$ cat src/rtl/mem_arbiter_if.sv
// Memory arbiter bus bundle: IF and LS request ports plus the shared memory port.
// The arbiter takes the slave view; the front ends and memory model take the master view.
interface mem_arbiter_if;
    logic        if_req;
    logic [31:0] if_addr;
    logic [31:0] if_rdata;
    logic        if_ack;
    logic        ls_req;
    logic        ls_wren;
    logic [31:0] ls_addr;
    logic [31:0] ls_wdata;
    logic [31:0] ls_rdata;
    logic        ls_ack;
    logic        bus_err;
    logic        mem_req;
    logic        mem_wren;
    logic [31:0] mem_addr;
    logic [31:0] mem_wdata;
    logic [31:0] mem_rdata;
    logic        mem_ready;
    logic        owner;

    modport slave (
        input  if_req, if_addr, ls_req, ls_wren, ls_addr, ls_wdata,
        input  mem_rdata, mem_ready,
        output if_rdata, if_ack, ls_rdata, ls_ack, bus_err,
        output mem_req, mem_wren, mem_addr, mem_wdata, owner
    );

    modport master (
        output if_req, if_addr, ls_req, ls_wren, ls_addr, ls_wdata,
        output mem_rdata, mem_ready,
        input  if_rdata, if_ack, ls_rdata, ls_ack, bus_err,
        input  mem_req, mem_wren, mem_addr, mem_wdata, owner
    );
endinterface

$ cat src/rtl/mem_arbiter.sv
// Shares one memory port between fetch (IF) and load/store (LS).
// LS has priority, bounded by a streak limit so IF cannot starve; stuck accesses time out.
module mem_arbiter #(
    parameter int MAX_LS_STREAK  = 4,
    parameter int TIMEOUT_CYCLES = 64
) (
    input  logic          clk,
    input  logic          rst,
    mem_arbiter_if.slave  bus
);
    localparam int SW = $clog2(MAX_LS_STREAK + 1);
    localparam int TW = $clog2(TIMEOUT_CYCLES);
    localparam logic [SW-1:0] SMAX = SW'(MAX_LS_STREAK);
    localparam logic [TW-1:0] TMAX = TW'(TIMEOUT_CYCLES - 1);

    typedef enum logic [1:0] {IDLE, ACCESS, RESP} state_t;

    state_t        state_q, state_d;
    logic [SW-1:0] streak_q, streak_d;
    logic [TW-1:0] timer_q, timer_d;
    logic          owner_q, owner_d;
    logic          wren_q, wren_d;
    logic          err_q, err_d;
    logic [31:0]   addr_q, addr_d;
    logic [31:0]   wdata_q, wdata_d;
    logic [31:0]   rdata_q, rdata_d;

    logic ls_wins;
    assign ls_wins = bus.ls_req && !(bus.if_req && streak_q == SMAX);

    // Next-state: arbitration in IDLE, completion/timeout in ACCESS, single ack cycle in RESP
    always_comb begin
        state_d  = state_q;
        streak_d = streak_q;
        timer_d  = timer_q;
        owner_d  = owner_q;
        wren_d   = wren_q;
        err_d    = err_q;
        addr_d   = addr_q;
        wdata_d  = wdata_q;
        rdata_d  = rdata_q;
        unique case (state_q)
            IDLE: begin
                if (ls_wins) begin
                    state_d  = ACCESS;
                    owner_d  = 1'b1;
                    wren_d   = bus.ls_wren;
                    addr_d   = bus.ls_addr;
                    wdata_d  = bus.ls_wdata;
                    timer_d  = '0;
                    streak_d = bus.if_req ? streak_q + 1'b1 : '0;
                end else if (bus.if_req) begin
                    state_d  = ACCESS;
                    owner_d  = 1'b0;
                    wren_d   = 1'b0;
                    addr_d   = bus.if_addr;
                    wdata_d  = '0;
                    timer_d  = '0;
                    streak_d = '0;
                end
            end
            ACCESS: begin
                if (bus.mem_ready) begin
                    state_d = RESP;
                    rdata_d = wren_q ? 32'd0 : bus.mem_rdata;
                    err_d   = 1'b0;
                end else if (timer_q == TMAX) begin
                    state_d = RESP;
                    rdata_d = '0;
                    err_d   = 1'b1;
                end else begin
                    timer_d = timer_q + 1'b1;
                end
            end
            RESP: begin
                state_d = IDLE;
            end
            default: begin
                state_d = IDLE;
            end
        endcase
    end

    // State and datapath registers; reset clears everything so all outputs read 0
    always_ff @(posedge clk) begin
        if (rst) begin
            state_q  <= IDLE;
            streak_q <= '0;
            timer_q  <= '0;
            owner_q  <= 1'b0;
            wren_q   <= 1'b0;
            err_q    <= 1'b0;
            addr_q   <= '0;
            wdata_q  <= '0;
            rdata_q  <= '0;
        end else begin
            state_q  <= state_d;
            streak_q <= streak_d;
            timer_q  <= timer_d;
            owner_q  <= owner_d;
            wren_q   <= wren_d;
            err_q    <= err_d;
            addr_q   <= addr_d;
            wdata_q  <= wdata_d;
            rdata_q  <= rdata_d;
        end
    end

    logic in_access;
    logic in_resp;
    assign in_access = (state_q == ACCESS);
    assign in_resp   = (state_q == RESP);

    assign bus.mem_req   = in_access;
    assign bus.mem_wren  = in_access && wren_q;
    assign bus.mem_addr  = addr_q;
    assign bus.mem_wdata = wdata_q;
    assign bus.owner     = owner_q;
    assign bus.if_ack    = in_resp && !owner_q;
    assign bus.ls_ack    = in_resp && owner_q;
    assign bus.bus_err   = in_resp && err_q;
    assign bus.if_rdata  = owner_q ? 32'd0 : rdata_q;
    assign bus.ls_rdata  = owner_q ? rdata_q : 32'd0;
endmodule

$ cat src/flat_wrapper.sv
// flat-port wrapper written by rule: the top's interface ports become plain ports
module mem_arbiter_flat 
#(
    parameter int MAX_LS_STREAK  = 4,
    parameter int TIMEOUT_CYCLES = 64
)
  (clk, rst, bus_if_req, bus_if_addr, bus_ls_req, bus_ls_wren, bus_ls_addr, bus_ls_wdata, bus_mem_rdata, bus_mem_ready, bus_if_rdata, bus_if_ack, bus_ls_rdata, bus_ls_ack, bus_bus_err, bus_mem_req, bus_mem_wren, bus_mem_addr, bus_mem_wdata, bus_owner);
  mem_arbiter_if bus_i ();
  input  logic clk;
  input  logic rst;
  input wire logic [$bits(bus_i.if_req)-1:0] bus_if_req;
  input wire logic [$bits(bus_i.if_addr)-1:0] bus_if_addr;
  input wire logic [$bits(bus_i.ls_req)-1:0] bus_ls_req;
  input wire logic [$bits(bus_i.ls_wren)-1:0] bus_ls_wren;
  input wire logic [$bits(bus_i.ls_addr)-1:0] bus_ls_addr;
  input wire logic [$bits(bus_i.ls_wdata)-1:0] bus_ls_wdata;
  input wire logic [$bits(bus_i.mem_rdata)-1:0] bus_mem_rdata;
  input wire logic [$bits(bus_i.mem_ready)-1:0] bus_mem_ready;
  output wire logic [$bits(bus_i.if_rdata)-1:0] bus_if_rdata;
  output wire logic [$bits(bus_i.if_ack)-1:0] bus_if_ack;
  output wire logic [$bits(bus_i.ls_rdata)-1:0] bus_ls_rdata;
  output wire logic [$bits(bus_i.ls_ack)-1:0] bus_ls_ack;
  output wire logic [$bits(bus_i.bus_err)-1:0] bus_bus_err;
  output wire logic [$bits(bus_i.mem_req)-1:0] bus_mem_req;
  output wire logic [$bits(bus_i.mem_wren)-1:0] bus_mem_wren;
  output wire logic [$bits(bus_i.mem_addr)-1:0] bus_mem_addr;
  output wire logic [$bits(bus_i.mem_wdata)-1:0] bus_mem_wdata;
  output wire logic [$bits(bus_i.owner)-1:0] bus_owner;
  assign bus_i.if_req = bus_if_req;
  assign bus_i.if_addr = bus_if_addr;
  assign bus_i.ls_req = bus_ls_req;
  assign bus_i.ls_wren = bus_ls_wren;
  assign bus_i.ls_addr = bus_ls_addr;
  assign bus_i.ls_wdata = bus_ls_wdata;
  assign bus_i.mem_rdata = bus_mem_rdata;
  assign bus_i.mem_ready = bus_mem_ready;
  assign bus_if_rdata = bus_i.if_rdata;
  assign bus_if_ack = bus_i.if_ack;
  assign bus_ls_rdata = bus_i.ls_rdata;
  assign bus_ls_ack = bus_i.ls_ack;
  assign bus_bus_err = bus_i.bus_err;
  assign bus_mem_req = bus_i.mem_req;
  assign bus_mem_wren = bus_i.mem_wren;
  assign bus_mem_addr = bus_i.mem_addr;
  assign bus_mem_wdata = bus_i.mem_wdata;
  assign bus_owner = bus_i.owner;
  mem_arbiter #(.MAX_LS_STREAK(MAX_LS_STREAK), .TIMEOUT_CYCLES(TIMEOUT_CYCLES)) u_core (.clk(clk), .rst(rst), .bus(bus_i));
endmodule
$ cat config.mk
export PLATFORM = asap7
export DESIGN_NAME = mem_arbiter_flat
export DESIGN_NICKNAME = d
export VERILOG_FILES = /design/src/rtl/mem_arbiter_if.sv /design/src/rtl/mem_arbiter.sv /design/src/flat_wrapper.sv
export SDC_FILE = /design/constraint.sdc
export NUM_CORES = 1
export LEC_CHECK = 0
export BUFFER_PORTS_ARGS = -buffer_cell BUFx3_ASAP7_75t_R
export CAP_MARGIN = 20
export CORE_AREA = 2.5 2.5 15.2 15.4
export CORNER = TC
export CTS_CLUSTER_DIAMETER = 40
export DETAILED_ROUTE_END_ITERATION = 7
export DIE_AREA = 0 0 17.7 17.9
export PLACE_DENSITY = 0.85
export SYNTH_ARGS = -nofsm -noshare
export SYNTH_HDL_FRONTEND = slang
export SYNTH_SLANG_ARGS = --single-unit
$ cat constraint.sdc
# times in ps, capacitances in fF
create_clock -name clk -period 251 [get_ports clk]
set_input_delay 25.1 -clock clk [delete_from_list [all_inputs] [get_ports clk]]
set_output_delay 25.1 -clock clk [all_outputs]
set_load 2 [all_outputs]
# Yosys cells after proc, flatten, opt, wreduce, memory -nomap -nowiden
# Cells that the tools add are included.
# op_classes
add_sub_neg	2
eq_ne	8
n_mux	27
reduce_logical	16
# op_table
op	n
$mux W32	9
$mux W6	4
$pmux W6 S2	1
$mux W3	3
$mux W2	4
$add A6 B1 Y6 const B	1
$eq A6 B6 Y1 const B	1
$logic_and A1 B1 Y1	6
$reduce_and A2 Y1	3
$reduce_bool A2 Y1	3
$mux W1	5
$ne A2 B2 Y1 const B	2
$pmux W2 S2	1
$reduce_and A4 Y1	1
$add A3 B1 Y3 const B	1
$eq A3 B3 Y1 const B	1
$ne A3 B2 Y1 const B	1
$ne A3 B3 Y1 const B	1
$eq A2 B1 Y1 const B	1
$eq A2 B2 Y1 const B	1
$logic_not A1 Y1	2
$logic_not A2 Y1	1
# totals
ff_bits	110
in_bits	134
out_inout_bits	134
word_cells	62

# Depth between registers and ports, before layout
# Gate-level depths: netlist of the first run.
# depth
depth_word	6
mapped_depth	6
mapped_depth_nobuf	4

# Worst setup path before layout of the first run
# Ideal clock, no wire load.
# synth_path
kind	reg2reg
startpoint	register u_core.state_q[0]
endpoint	register u_core.timer_q[5]
setup_time_ps	20.8
arrival_ps	205.6
t_required_ps	230.2
slack_ps	24.7
path_stages_with_launch	6
n_path_buf	2
period_less_slack_ps	226.3
cell_sequence	DFFHQNx1 -> OA211x2 -> BUFx6f -> BUFx3 -> OR3x1 -> OAI21x1
# synth_via
elab_chain_len	3
elab_cells_between_ends	8
cone_classes	eq/ne: 4; mux: 1; reduce/logical: 3
# synth_lines
item	line_no	source
from (decl)	mem_arbiter.sv:18	state_t state_q, state_d;
from (signal assigned)	mem_arbiter.sv:97	state_q <= state_d;
$eq A2 B1 Y1 or $logic_not A2 Y1 (tied branches)	mem_arbiter.sv:42	unique case (state_q)
$ne A2 B2 Y1 (no line) (tied with other cells)	-	
$reduce_and A4 Y1 (no line)	-	
to (signal assigned)	mem_arbiter.sv:99	timer_q <= timer_d;
to (decl)	mem_arbiter.sv:20	logic [TW-1:0] timer_q, timer_d;
# Parallel ways exist; a longest one is shown, timed or not.
# A chain may end at the register's enable or synchronous reset.

# Worst setup path after layout of the first run
# layout_path
startpoint	register u_core.owner_q (netlist: u_core.bus.owner)
endpoint	output port bus_if_rdata[15]
# layout_via
elab_chain_len	1
# layout_lines
item	line_no	source
from (decl)	mem_arbiter.sv:21	logic owner_q, owner_d;
from (signal assigned)	mem_arbiter.sv:100	owner_q <= owner_d;
$mux W32	mem_arbiter.sv:122	assign bus.if_rdata = owner_q ? 32'd0 : rdata_q;
to (decl)	flat_wrapper.sv:19	output wire logic [$bits(bus_i.if_rdata)-1:0] bus_if_rdata;
# Every way passes these cells.

==> metrics.log, run 1 <==
INFO  metric io_pins = 268
INFO  metric path_max_fanout = 7
INFO  metric synth_cell_type_count = 31
INFO  metric slew-limit-headroom = 76.2%
INFO  metric synth_top_cell_area_share = 41.7%
INFO  metric die_footprint = 317 µm²
INFO  metric period_minus_slack = 264 ps
INFO  metric num_antenna_cells = 0
INFO  metric start_util = 48.0%
INFO  metric post_synth_instance_area = 76.9 µm²
INFO  metric timing_worst_setup_path_type = flop to output port
INFO  metric layout_setup_ws = -13.0 ps
INFO  metric filler_cell_count = 664
INFO  metric syn_area_per_cell = 0.132 µm²
INFO  metric final_antenna_net_count = 0
INFO  metric yosys.area.top_type = DFFHQNx1_ASAP7_75t_R
INFO  metric start_kind = flop
INFO  metric status = finished, violations left
INFO  metric finish.utilization = 76.3%
INFO  metric grt_pass1_vias = 6983
INFO  metric detailed_place_hpwl = 1800 µm
INFO  metric maxSlewViolCount = 0
INFO  metric routed-wl-m4 = 349 µm
INFO  metric numClockSinks = 110
INFO  metric postSynthRegisterBits = 110
INFO  metric core_area = 160 µm²
INFO  metric leakage = 127 nW
INFO  metric gp_congestion = 0.558
INFO  metric grt-ovfl-total = 0
INFO  metric worstSetupEndpointType = output port
INFO  metric port_buffers = 267
INFO  metric setup_viol_count_final = 64
INFO  metric buffer_type_at_the_clock_tree_root = BUFx4_ASAP7_75t_R
INFO  metric tritoncts = done
INFO  metric num_vias = 7218
INFO  metric ctsHtreeMaxLevel = 3
INFO  metric number_of_buffers_created_by_cts = 9
INFO  metric worstHoldPathType = input port to flop
INFO  metric row_count = 47
INFO  metric hold_viol = 0
INFO  metric critical_path.top_delay_family = flip-flops
INFO  metric synthTopCellsByArea = DFFHQNx1_ASAP7_75t_R (42%), AND2x2_ASAP7_75t_R (11%), OA31x2_ASAP7_75t_R (9.4%), INVx1_ASAP7_75t_R (6.3%), AO22x2_ASAP7_75t_R (5.7%)
INFO  metric setup_repair_after_global_routing_missed_its_margin = yes
INFO  metric maximum_number_of_pins_on_one_net_before_global_route_repair = 57
INFO  metric post_route_cells_drive_above_1_share = 68.9%
INFO  metric synth_sequential_area_ratio = 41.7%
INFO  metric globalRouteTotalUtil = 9.63%
INFO  metric synth_fp_nets = 717
INFO  metric path_clk_slew = 34 ps
INFO  metric timing.critical_path.cells = BUFx16f > BUFx12f > AND2x4 > BUFx6f
INFO  metric post_drt_wl_per_cell = 2.27 µm
INFO  metric actual_transition_at_the_worst_max_transition_pin = 76.2 ps
INFO  metric skew_pair_late_insertion_delay = 69 ps
INFO  metric final_net_count = 1179
INFO  metric ys_warn_count = 1
INFO  metric die_height = 17.9 µm
INFO  metric cp_slowest_cell = DFFHQNx2_ASAP7_75t_R
INFO  metric area_growth_syn_to_layout = 59.0%
INFO  metric timing.critical_path.slowest_cell_delay = 81 ps
INFO  metric avgViaCountPerCell = 6.31
INFO  metric worst-path-buf-inv = 3
INFO  metric max_cap_violations = 0
INFO  metric fmaxAchievable = 3790 MHz
INFO  metric final_min_period_over_clock_period = 105%
INFO  metric remaining_drc_errors = 0
INFO  metric global_route_wire_length_before_repair = 3870 µm
INFO  metric vdd.ir_drop.worst = 5.27 mV
INFO  metric synth_cells = 583
INFO  metric failed_checks = setup timing
INFO  metric critical_path_required = 226 ps
INFO  metric powerDensity = 10800 mW/mm²
INFO  metric dpl_cell_area = 102 µm²
INFO  metric ctsLongestPathBuffers = 2
INFO  metric m3WireLength = 1210 µm
INFO  metric m2Wirelength = 788 µm
INFO  metric die_w = 17.7 µm
INFO  metric detail_route.first_pass.iterations = 4
INFO  metric wire_length_after_detailed_routing = 2600 µm
INFO  metric clock_skew = 5.34 ps
INFO  metric initialDrtViolationCount = 158
INFO  metric critical_path_arrival = 239 ps
INFO  metric stdcell_area = 122 µm²
==> worst register-to-register path, stage by stage (launching register included) <==
cell	delay (ps)
DFFHQNx1_ASAP7_75t_R	72
OA211x2_ASAP7_75t_R	62
BUFx3_ASAP7_75t_R	26
AND3x1_ASAP7_75t_R	21
XNOR2x2_ASAP7_75t_R	31
AND3x1_ASAP7_75t_R	24
==> state kept, by name (all words and copies together), names as in the netlist <==
| register | count |
|---|---|
| u_core.streak_q | 3 |
| u_core.bus.mem_wdata | 32 |
| u_core.rdata_q | 32 |
| u_core.err_q | 1 |
| u_core.timer_q | 6 |
| u_core.bus.mem_addr | 32 |
| u_core.bus.owner | 1 |
| u_core.state_q | 2 |
| u_core.wren_q | 1 |
==> stage by stage <==
stage	setup WS (ps)	setup TNS (ps)	total power, mW	std cells	hold slack [ps]
after CTS	-14.6	-502	1.31	1127	-6.98
after global routing	-21.2	-1021	1.36	1143	0.381
after global placement	23.0	0	0.919	918	47.4
after floorplan	24.7	0	0.799	583	28.7
final	-13.0	-399	1.33	1143	4.01
after detailed placement	21.3	0	0.921	918	47.6
==> placed cells by master (no fill, tap or decap), types with 24 or more instances in the layout <==
| master | instances |
|---|---|
| BUFx3_ASAP7_75t_R | 259 |
| BUFx2_ASAP7_75t_R | 202 |
| DFFHQNx1_ASAP7_75t_R | 109 |
| INVx1_ASAP7_75t_R | 108 |
| AND2x2_ASAP7_75t_R | 85 |
| NOR2x1_ASAP7_75t_R | 40 |
| OA21x2_ASAP7_75t_R | 36 |
| AO32x1_ASAP7_75t_R | 36 |
| OA31x2_ASAP7_75t_R | 33 |
| AO22x2_ASAP7_75t_R | 30 |
| BUFx6f_ASAP7_75t_R | 24 |
==> per-layer routing <==
metal | share of wire (%) | global-route usage [%] | vias to the layer above
M7 | 0 | 0 | -
M6 | 0 | 0 | 4
M5 | 9.8 | 5.88 | 4
M4 | 13 | 5.68 | 177
M3 | 46 | 19.0 | 534
M2 | 30 | 16.8 | 3650
M1 | - | - | 2849
==> synthesized netlist by cell type <==
master,count
AND3x1_ASAP7_75t_R,8
OR3x1_ASAP7_75t_R,4
AOI21x1_ASAP7_75t_R,2
AND2x2_ASAP7_75t_R,100
INVx2_ASAP7_75t_R,2
OA31x2_ASAP7_75t_R,33
AND4x1_ASAP7_75t_R,2
BUFx4f_ASAP7_75t_R,2
OA211x2_ASAP7_75t_R,4
NOR2x1_ASAP7_75t_R,41
AO31x2_ASAP7_75t_R,1
OR3x2_ASAP7_75t_R,1
AOI221x1_ASAP7_75t_R,1
AO32x1_ASAP7_75t_R,36
DFFHQNx1_ASAP7_75t_R,110
XNOR2x2_ASAP7_75t_R,1
AND3x4_ASAP7_75t_R,1
OR2x2_ASAP7_75t_R,1
AND5x1_ASAP7_75t_R,3
NAND2x1_ASAP7_75t_R,2
AO22x2_ASAP7_75t_R,30
BUFx6f_ASAP7_75t_R,1
OA21x2_ASAP7_75t_R,36
AO22x1_ASAP7_75t_R,2
OR5x1_ASAP7_75t_R,1
INVx1_ASAP7_75t_R,110
AO21x1_ASAP7_75t_R,3
BUFx2_ASAP7_75t_R,29
BUFx3_ASAP7_75t_R,11
OAI21x1_ASAP7_75t_R,3
OR4x1_ASAP7_75t_R,2
==> power breakdown <==
group | switching (mW) | total [mW] | internal [mW]
sequential | 0.0154 | 0.582 | 0.567
clock | 0.178 | 0.335 | 0.157
combinational | 0.171 | 0.408 | 0.236
total | 0.365 | 1.33 | 0.960
==> layout make-up <==
cell class / count / area [µm²] / share of cell area [%]
clock buffer: 12 / 1.91 / 1.56
clock inverter: 3 / 0.248 / 0.203
inverter: 112 / 4.96 / 4.05
multi-input combinational: 318 / 37.4 / 30.6
sequential: 110 / 32.1 / 26.2
tap: 94 / 2.74 / 2.24
timing repair buffer: 494 / 43.0 / 35.1
==> kinds of logic after synthesis <==
logic type      count (synthesis)  share of synthesized area, %
simple gates                  166                          19.3
flops                         110                          41.7
buf+inv                       155                          10.9
compound gates                151                          27.9
xor+xnor                        1                         0.208
==> worst paths after layout <==
path	startpoint	depth (start not counted)	end	slack, ps
max	u_core.bus.owner	4	bus_if_rdata[15]	-13
min	bus_ls_wdata[16]	4	u_core.bus.mem_wdata[16]	4
max reg2reg	u_core.state_q[1]	5	u_core.streak_q[2]	3
min reg2reg	u_core.timer_q[5]	2	u_core.timer_q[5]	61
==> what timing repair did <==
| action | in CTS | in global routing |
|---|---|---|
| cloned | 2 | 1 |
| setup buffers | 3 | 2 |
| gates resized for setup | 33 | 14 |
| endpoints found under the setup margin | 52 | 77 |
| endpoints found under the hold margin | 107 | 10 |
| hold buffers | 189 | 13 |
| pin swaps | 0 | 3 |
Power figures use the tool's default switching activity.
==> run 2, diff against run 1 <==
--- a/config.mk
+++ b/config.mk
@@ -9,10 +9,12 @@
 export CAP_MARGIN = 20
 export CORE_AREA = 2.5 2.5 15.2 15.4
 export CORNER = TC
+export CTS_BUF_LIST = BUFx8_ASAP7_75t_R BUFx16f_ASAP7_75t_R
 export CTS_CLUSTER_DIAMETER = 40
 export DETAILED_ROUTE_END_ITERATION = 7
 export DIE_AREA = 0 0 17.7 17.9
 export PLACE_DENSITY = 0.85
+export RECOVER_POWER = 100
 export SYNTH_ARGS = -nofsm -noshare
 export SYNTH_HDL_FRONTEND = slang
 export SYNTH_SLANG_ARGS = --single-unit
==> run 2 against run 1 <==
Net effect:
- the flow still finishes with violations (setup timing)
- critical path depth shrank 1
- setup slack gained 12 ps
- sequential power barely moved
- largest power group unchanged
==> metrics.log, run 2 (same netlist as run 1, synthesis figures left out) <==
INFO  metric path_max_fanout = 33 (+26)
INFO  metric layout.cells.most_common = BUFx3_ASAP7_75t_R
INFO  metric port_buffers = 267 (unchanged)
INFO  metric maxSlewViolCount = 0 (unchanged)
INFO  metric num_antenna_cells = 0 (unchanged)
INFO  metric numClockSinks = 110 (unchanged)
INFO  metric row_count = 47 (unchanged)
INFO  metric layout_setup_ws = -1.36 ps (+11.7 ps)
INFO  metric dpl_worst_slack = 21.3 ps (unchanged)
INFO  metric worstSetupEndpointType = output port
INFO  metric routed-wl-m4 = 337 µm (-3.4%)
INFO  metric number_of_buffers_created_by_cts = 9 (unchanged)
INFO  metric path_clk_slew = 20 ps (-13 ps)
INFO  metric remaining_drc_errors = 0 (unchanged)
INFO  metric leakage = 113 nW (-11%)
INFO  metric globalRouteTotalUtil = 8.80% (-0.84 points)
INFO  metric clock_power_share = 28.9% (+3.6 points)
INFO  metric vdd.ir_drop.worst = 4.06 mV (-23%)
INFO  metric powerDensity = 11700 mW/mm² (+8.2%)
INFO  metric fin_setup_tns = -1.36 ps (+398 ps)
INFO  metric dpl.cell_count = 918 (unchanged)
INFO  metric comb_pwr_share = 26.3% (-4.5 points)
INFO  metric dpl_cell_area = 102 µm² (unchanged)
INFO  metric grt_pass1_vias = 6260 (-10%)
INFO  metric maximum_number_of_pins_on_one_net_before_global_route_repair = 57 (unchanged)
INFO  metric detail_route.first_pass.iterations = 4 (unchanged)
INFO  metric internal_power = 0.952 mW (-0.90%)
INFO  metric critical_path_arrival = 227 ps (-12 ps)
INFO  metric finish.utilization = 69.3% (-7.0 points)
INFO  metric initialDrtViolationCount = 100 (-37%)
INFO  metric stdcell_area = 111 µm² (-9.1%)
INFO  metric tritoncts = done
INFO  metric buffer_type_at_the_clock_tree_root = BUFx8_ASAP7_75t_R
INFO  metric hold-worst-slack = 2.37 ps (-1.64 ps)
INFO  metric m2Wirelength = 746 µm (-5.3%)
INFO  metric clock_skew = 4.08 ps (-1.26 ps)
INFO  metric final_net_count = 1042 (-12%)
INFO  metric skew_pair_late_insertion_delay = 57 ps (-11 ps)
INFO  metric swShare = 26.9% (-0.59 points)
INFO  metric setup_viol_count_final = 1 (-98%)
INFO  metric core_area = 160 µm² (unchanged)
INFO  metric setup_repair_after_global_routing_missed_its_margin = yes
INFO  metric global_route_wire_length_before_repair = 3530 µm (-8.8%)
INFO  metric failed_checks = setup timing
INFO  metric die_w = 17.7 µm (unchanged)
INFO  metric post_drt_wl_per_cell = 2.38 µm (+4.7%)
INFO  metric fmaxAchievable = 3960 MHz (+4.6%)
INFO  metric period_minus_slack = 252 ps (-11.7 ps)
INFO  metric hold_viol = 0 (unchanged)
INFO  metric post_route_cells_drive_above_1_share = 63.8% (-5.1 points)
INFO  metric area_growth_syn_to_layout = 44.5%
INFO  metric most_frequent_cells_in_the_layout = BUFx3_ASAP7_75t_R (192), BUFx2_ASAP7_75t_R (134), INVx1_ASAP7_75t_R (110)
INFO  metric slew-limit-headroom = 76.1% (about the same)
INFO  metric start_kind = flop
INFO  metric gp_congestion = 0.558 (unchanged)
INFO  metric final_antenna_net_count = 0 (unchanged)
INFO  metric worstHoldPathType = input port to flop
INFO  metric io_pins = 268 (unchanged)
INFO  metric num_vias = 6521 (-9.7%)
INFO  metric max_cap_violations = 0 (unchanged)
INFO  metric avgViaCountPerCell = 6.48 (+2.6%)
INFO  metric filler_cell_count = 770 (+16%)
INFO  metric seqCellArea = 32.1 µm² (unchanged)
INFO  metric ctsHtreeMaxLevel = 3 (unchanged)
INFO  metric die_height = 17.9 µm (unchanged)
INFO  metric critical_path_required = 226 ps (about the same)
INFO  metric p_seq_share = 44.8% (+0.9 points)
INFO  metric status = finished, violations left
INFO  metric ctsLongestPathBuffers = 2 (unchanged)
INFO  metric die_footprint = 317 µm² (unchanged)
INFO  metric design_power_total = 1.30 mW (-1.7%)
INFO  metric final_min_period_over_clock_period = 101% (-4.6 points)
INFO  metric m3WireLength = 1040 µm (-14%)
INFO  metric actual_transition_at_the_worst_max_transition_pin = 76.3 ps (+0.177 ps)
INFO  metric start_util = 48.0% (unchanged)
INFO  metric final_cell_count_no_fill = 1006 (-12%)
INFO  metric detailed_place_hpwl = 1800 µm (unchanged)
INFO  metric grt-ovfl-total = 0 (unchanged)
INFO  metric multiInputGateArea = 37.1 µm² (-0.82%)
INFO  metric timing_worst_setup_path_type = flop to output port
INFO  metric wire_length_after_detailed_routing = 2400 µm (-7.8%)
INFO  metric power_switching = 0.351 mW (-3.8%)
run 2: changes by cell type in the layout (fill, tap and decap cells not counted), moves of 4 or more:
cell | before | now
AND2x2_ASAP7_75t_R | 85 | 89
BUFx4_ASAP7_75t_R | 10 | 0
BUFx3_ASAP7_75t_R | 259 | 192
BUFx8_ASAP7_75t_R | 1 | 11
BUFx2_ASAP7_75t_R | 202 | 134
AND2x4_ASAP7_75t_R | 15 | 11
run 2: routing by layer:
| metal | vias up | track usage [%] | share of wire (%) |
|---|---|---|---|
| M7 | - | 0 | 0 |
| M6 | 6 | 0 | 0 |
| M5 | 6 | 6.23 | 11 |
| M4 | 175 | 6.05 | 14 |
| M3 | 463 | 15.9 | 43 |
| M2 | 3296 | 15.6 | 31 |
| M1 | 2575 | - | - |
run 2: path summary, 6_finish.rpt:
path	start	to	slack, ps	depth (start not counted)
max reg2reg	u_core.streak_q[0]	u_core.bus.mem_addr[22]	12	5
max	u_core.bus.owner	bus_if_ack	-1	3
min	bus_ls_wdata[16]	u_core.bus.mem_wdata[16]	2	3
min reg2reg	u_core.timer_q[5]	u_core.timer_q[5]	62	2
run 2: final cells by class:
class	instances	area share (%)
Inverter	112	4.43
Clock buffer	12	2.15
Tap cell	94	2.47
Clock inverter	3	0.223
Timing Repair Buffer	357	28.5
Sequential cell	110	28.9
Multi-Input combinational cell	318	33.4
run 2: timing repair:
action	4_1_cts	5_1_grt
setup buffers	3	0
gates resized for setup	4	32
cloned	2	0
pin swaps	0	0
hold buffers	68	0
endpoints found under the setup margin	1	30
hold endpoints to repair	67	0
run 2: critical path, stage by stage (launching register included):
cell and delay, ps:
DFFHQNx2_ASAP7_75t_R 75, BUFx12f_ASAP7_75t_R 36, AND3x1_ASAP7_75t_R 31, BUFx3_ASAP7_75t_R 20
run 2: power groups by stage:
stage | combinational [mW] | clock [mW] | sequential, mW
final | 0.343 | 0.376 | 0.584
after global routing | 0.358 | 0.394 | 0.585
after CTS | 0.346 | 0.380 | 0.584
after detailed placement | 0.318 | 0 | 0.603
after global placement | 0.316 | 0 | 0.603
after floorplan | 0.196 | 0 | 0.603
==> run 3, diff against run 2 <==
--- a/config.mk
+++ b/config.mk
@@ -7,14 +7,15 @@
 export LEC_CHECK = 0
 export BUFFER_PORTS_ARGS = -buffer_cell BUFx3_ASAP7_75t_R
 export CAP_MARGIN = 20
-export CORE_AREA = 2.5 2.5 15.2 15.4
+export CORE_AREA = 2.5 2.5 15.9 16.1
 export CORNER = TC
 export CTS_BUF_LIST = BUFx8_ASAP7_75t_R BUFx16f_ASAP7_75t_R
 export CTS_CLUSTER_DIAMETER = 40
 export DETAILED_ROUTE_END_ITERATION = 7
-export DIE_AREA = 0 0 17.7 17.9
-export PLACE_DENSITY = 0.85
+export DIE_AREA = 0 0 18.4 18.6
+export PLACE_DENSITY = 0.81
 export RECOVER_POWER = 100
+export SETUP_SLACK_MARGIN = 10.0
 export SYNTH_ARGS = -nofsm -noshare
 export SYNTH_HDL_FRONTEND = slang
 export SYNTH_SLANG_ARGS = --single-unit
==> constraint.sdc (replaced) <==
# times in ps, capacitances in fF
create_clock -name clk -period 220 [get_ports clk]
set_input_delay 22 -clock clk [delete_from_list [all_inputs] [get_ports clk]]
set_output_delay 22 -clock clk [all_outputs]
set_load 2 [all_outputs]
==> run 3 against run 2 <==
Net effect:
- the run still ends with setup timing unresolved
- power rose by 16%
- clock power up 8.5%
- clock skew rose by 0.98 ps
- critical path depth grew 2
- largest cell class is now buffers
==> metrics.log, run 3 (same netlist as run 1, synthesis figures left out) <==
INFO  metric status = finished, violations left
INFO  metric failed_checks = setup timing
INFO  metric buffer_type_at_the_clock_tree_root = BUFx8_ASAP7_75t_R
INFO  metric number_of_buffers_created_by_cts = 9 (unchanged)
INFO  metric path_clk_slew = 23 ps (+3 ps)
INFO  metric setup_repair_after_global_routing_missed_its_margin = yes
INFO  metric whs_path_depth = 3 (unchanged)
INFO  metric critical_path_required = 198 ps (-28 ps)
INFO  metric slew-limit-headroom = 80.6% (+4.5 points)
INFO  metric timing.reg2reg.worst_path_depth = 5 (unchanged)
INFO  metric fmaxAchievable = 4050 MHz
INFO  metric maximum_number_of_pins_on_one_net_before_global_route_repair = 36 (-37%)
INFO  metric final_min_period_over_clock_period = 112%
INFO  metric wire_length_after_detailed_routing = 2680 µm (+12%)
INFO  metric grt-ovfl-total = 0 (unchanged)
INFO  metric final_net_count = 1127 (+8.2%)
INFO  metric tritoncts = done
INFO  metric max_cap_violations = 0 (unchanged)
INFO  metric crit_path_start = u_core.state_q[1]
INFO  metric avgViaCountPerCell = 6.46 (-0.40%)
INFO  metric seqCellArea = 32.1 µm² (unchanged)
INFO  metric crit_path_end = bus_bus_err
INFO  metric maxSlewViolCount = 0 (unchanged)
INFO  metric core_area = 176 µm² (+10%)
INFO  metric die_height = 18.6 µm (+3.9%)
INFO  metric numClockSinks = 110 (unchanged)
INFO  metric regToRegEndpoint = u_core.timer_q[1]
INFO  metric skew_pair_late_insertion_delay = 58 ps (about the same)
INFO  metric critical_path_arrival = 225 ps (-3 ps)
INFO  metric start_util = 43.6% (-4.4 points)
INFO  metric num_antenna_cells = 0 (unchanged)
INFO  metric regToRegSetupSlack = -16 ps (-28 ps)
INFO  metric post_route_cells_drive_above_1_share = 67.8% (+4.0 points)
INFO  metric layout_setup_ws = -26.7 ps (-25.3 ps)
INFO  metric start_kind = flop
INFO  metric actual_transition_at_the_worst_max_transition_pin = 62.0 ps (-14.3 ps)
INFO  metric fin_setup_tns = -1285 ps (-1283 ps)
INFO  metric path_max_fanout = 4 (-88%)
INFO  metric io_pins = 268 (unchanged)
INFO  metric worstHoldPathType = input port to flop
INFO  metric worstSetupEndpointType = output port
INFO  metric powerDensity = 12600 mW/mm² (+7.7%)
INFO  metric hold_viol = 0 (unchanged)
INFO  metric multiInputGateArea = 37.6 µm² (+1.3%)
INFO  metric row_count = 49 (+4.3%)
INFO  metric filler_cell_count = 815 (+5.8%)
INFO  metric area_growth_syn_to_layout = 56.3%
INFO  metric most_frequent_cells_in_the_layout = BUFx2_ASAP7_75t_R (191), BUFx3_ASAP7_75t_R (191), DFFHQNx1_ASAP7_75t_R (109)
INFO  metric die_w = 18.4 µm (+4.0%)
INFO  metric stdcell_area = 120 µm² (+8.2%)
INFO  metric detailed_place_hpwl = 1840 µm (+2.5%)
INFO  metric ctsHtreeMaxLevel = 3 (unchanged)
INFO  metric gp_congestion = 0.564 (+1.1%)
INFO  metric post_drt_wl_per_cell = 2.44 µm (+2.5%)
INFO  metric die_footprint = 342 µm² (+8.0%)
INFO  metric timing.rr.start = u_core.state_q[0]
INFO  metric setup_viol_count_final = 107 (+106)
INFO  metric final_antenna_net_count = 0 (unchanged)
INFO  metric num_vias = 7076 (+8.5%)
INFO  metric ctsLongestPathBuffers = 2 (unchanged)
INFO  metric leakage = 126 nW (+11%)
INFO  metric timing_worst_setup_path_type = flop to output port
INFO  metric global_route_wire_length_before_repair = 3940 µm (+12%)
INFO  metric dpl_cell_area = 103 µm² (+1.3%)
INFO  metric vdd.ir_drop.worst = 4.76 mV (+17%)
INFO  metric port_buffers = 267 (unchanged)
INFO  metric remaining_drc_errors = 0 (unchanged)
INFO  metric grt_pass1_vias = 6850 (+9.4%)
INFO  metric globalRouteTotalUtil = 9.17% (+0.37 points)
INFO  metric clock_skew = 5.06 ps (+0.977 ps)
INFO  metric detail_route.first_pass.iterations = 4 (unchanged)
INFO  metric period_minus_slack = 247 ps
INFO  metric initialDrtViolationCount = 175 (+75%)
run 3: cell types whose count changed in the layout (fill, tap and decap cells not counted), sizes merged:
| cell | delta |
|---|---|
| CKINVDC | +1 |
| AND3 | +3 |
| BUF | +80 |
| INV | +2 |
run 3: worst max-delay path: stages (launching register included):
cell	delay [ps]
DFFHQNx1_ASAP7_75t_R	63
BUFx3_ASAP7_75t_R	27
INVx2_ASAP7_75t_R	8
BUFx3_ASAP7_75t_R	18
AND3x1_ASAP7_75t_R	27
BUFx3_ASAP7_75t_R	23
run 3: report_power, final:
group	switching [mW]	internal (mW)	leakage, nW
logic	0.193	0.251	98.2
registers	0.0166	0.648	24.6
clock network	0.231	0.177	3.37
run 3: final cells by class:
class	instances	share of cell area [%]
Tap cell	98	2.38
Timing Repair Buffer	439	33.3
Multi-Input combinational cell	321	31.3
Clock buffer	10	1.46
Sequential cell	110	26.7
Inverter	112	4.14
Clock inverter	6	0.788
run 3: per-layer routing:
| layer | wire length, µm | global-route usage (%) |
|---|---|---|
| M2 | 865 | 16.7 |
| M3 | 1220 | 18.0 |
| M4 | 361 | 5.32 |
| M5 | 232 | 5.05 |
| M6 | 0 | 0 |
| M7 | 1 | 0 |
run 3: stage by stage:
| step | hold slack [ps] | total power [mW] | instances | util [%] | setup slack (ps) |
|---|---|---|---|---|---|
| 2_1_floorplan | 25.6 | 0.916 | 583 | - | 1.41 |
| 3_3_place_gp | 43.9 | 1.05 | 936 | 58.4 | 3.69 |
| 3_5_place_dp | 44.2 | 1.06 | 936 | 58.4 | 0.376 |
| 4_1_cts | 0.134 | 1.53 | 1092 | 68.3 | -21.4 |
| 5_1_grt | 0.608 | 1.56 | 1096 | 68.1 | -33.0 |
| 6_report | 2.00 | 1.52 | 1096 | 68.1 | -26.7 |
run 3: repair_timing:
action / 4_1_cts / 5_1_grt
cloned: 13 / 0
setup buffers: 5 / 2
setup endpoints to repair: 164 / 173
gates resized for setup: 78 / 12
hold buffers: 122 / 2
pin swaps: 5 / 9
hold endpoints to repair: 66 / 2
run 3: worst min-delay path by stage:
stage                      startpoint                       end  slack (ps)
floorplan               bus_mem_ready              u_core.err_q          26
global placement     bus_ls_wdata[26]  u_core.bus.mem_wdata[26]          44
detailed placement   bus_ls_wdata[26]  u_core.bus.mem_wdata[26]          44
CTS                 bus_mem_rdata[17]        u_core.rdata_q[17]         0.1
global route        bus_mem_rdata[20]        u_core.rdata_q[20]         0.6
finish                  bus_mem_ready              u_core.err_q           2
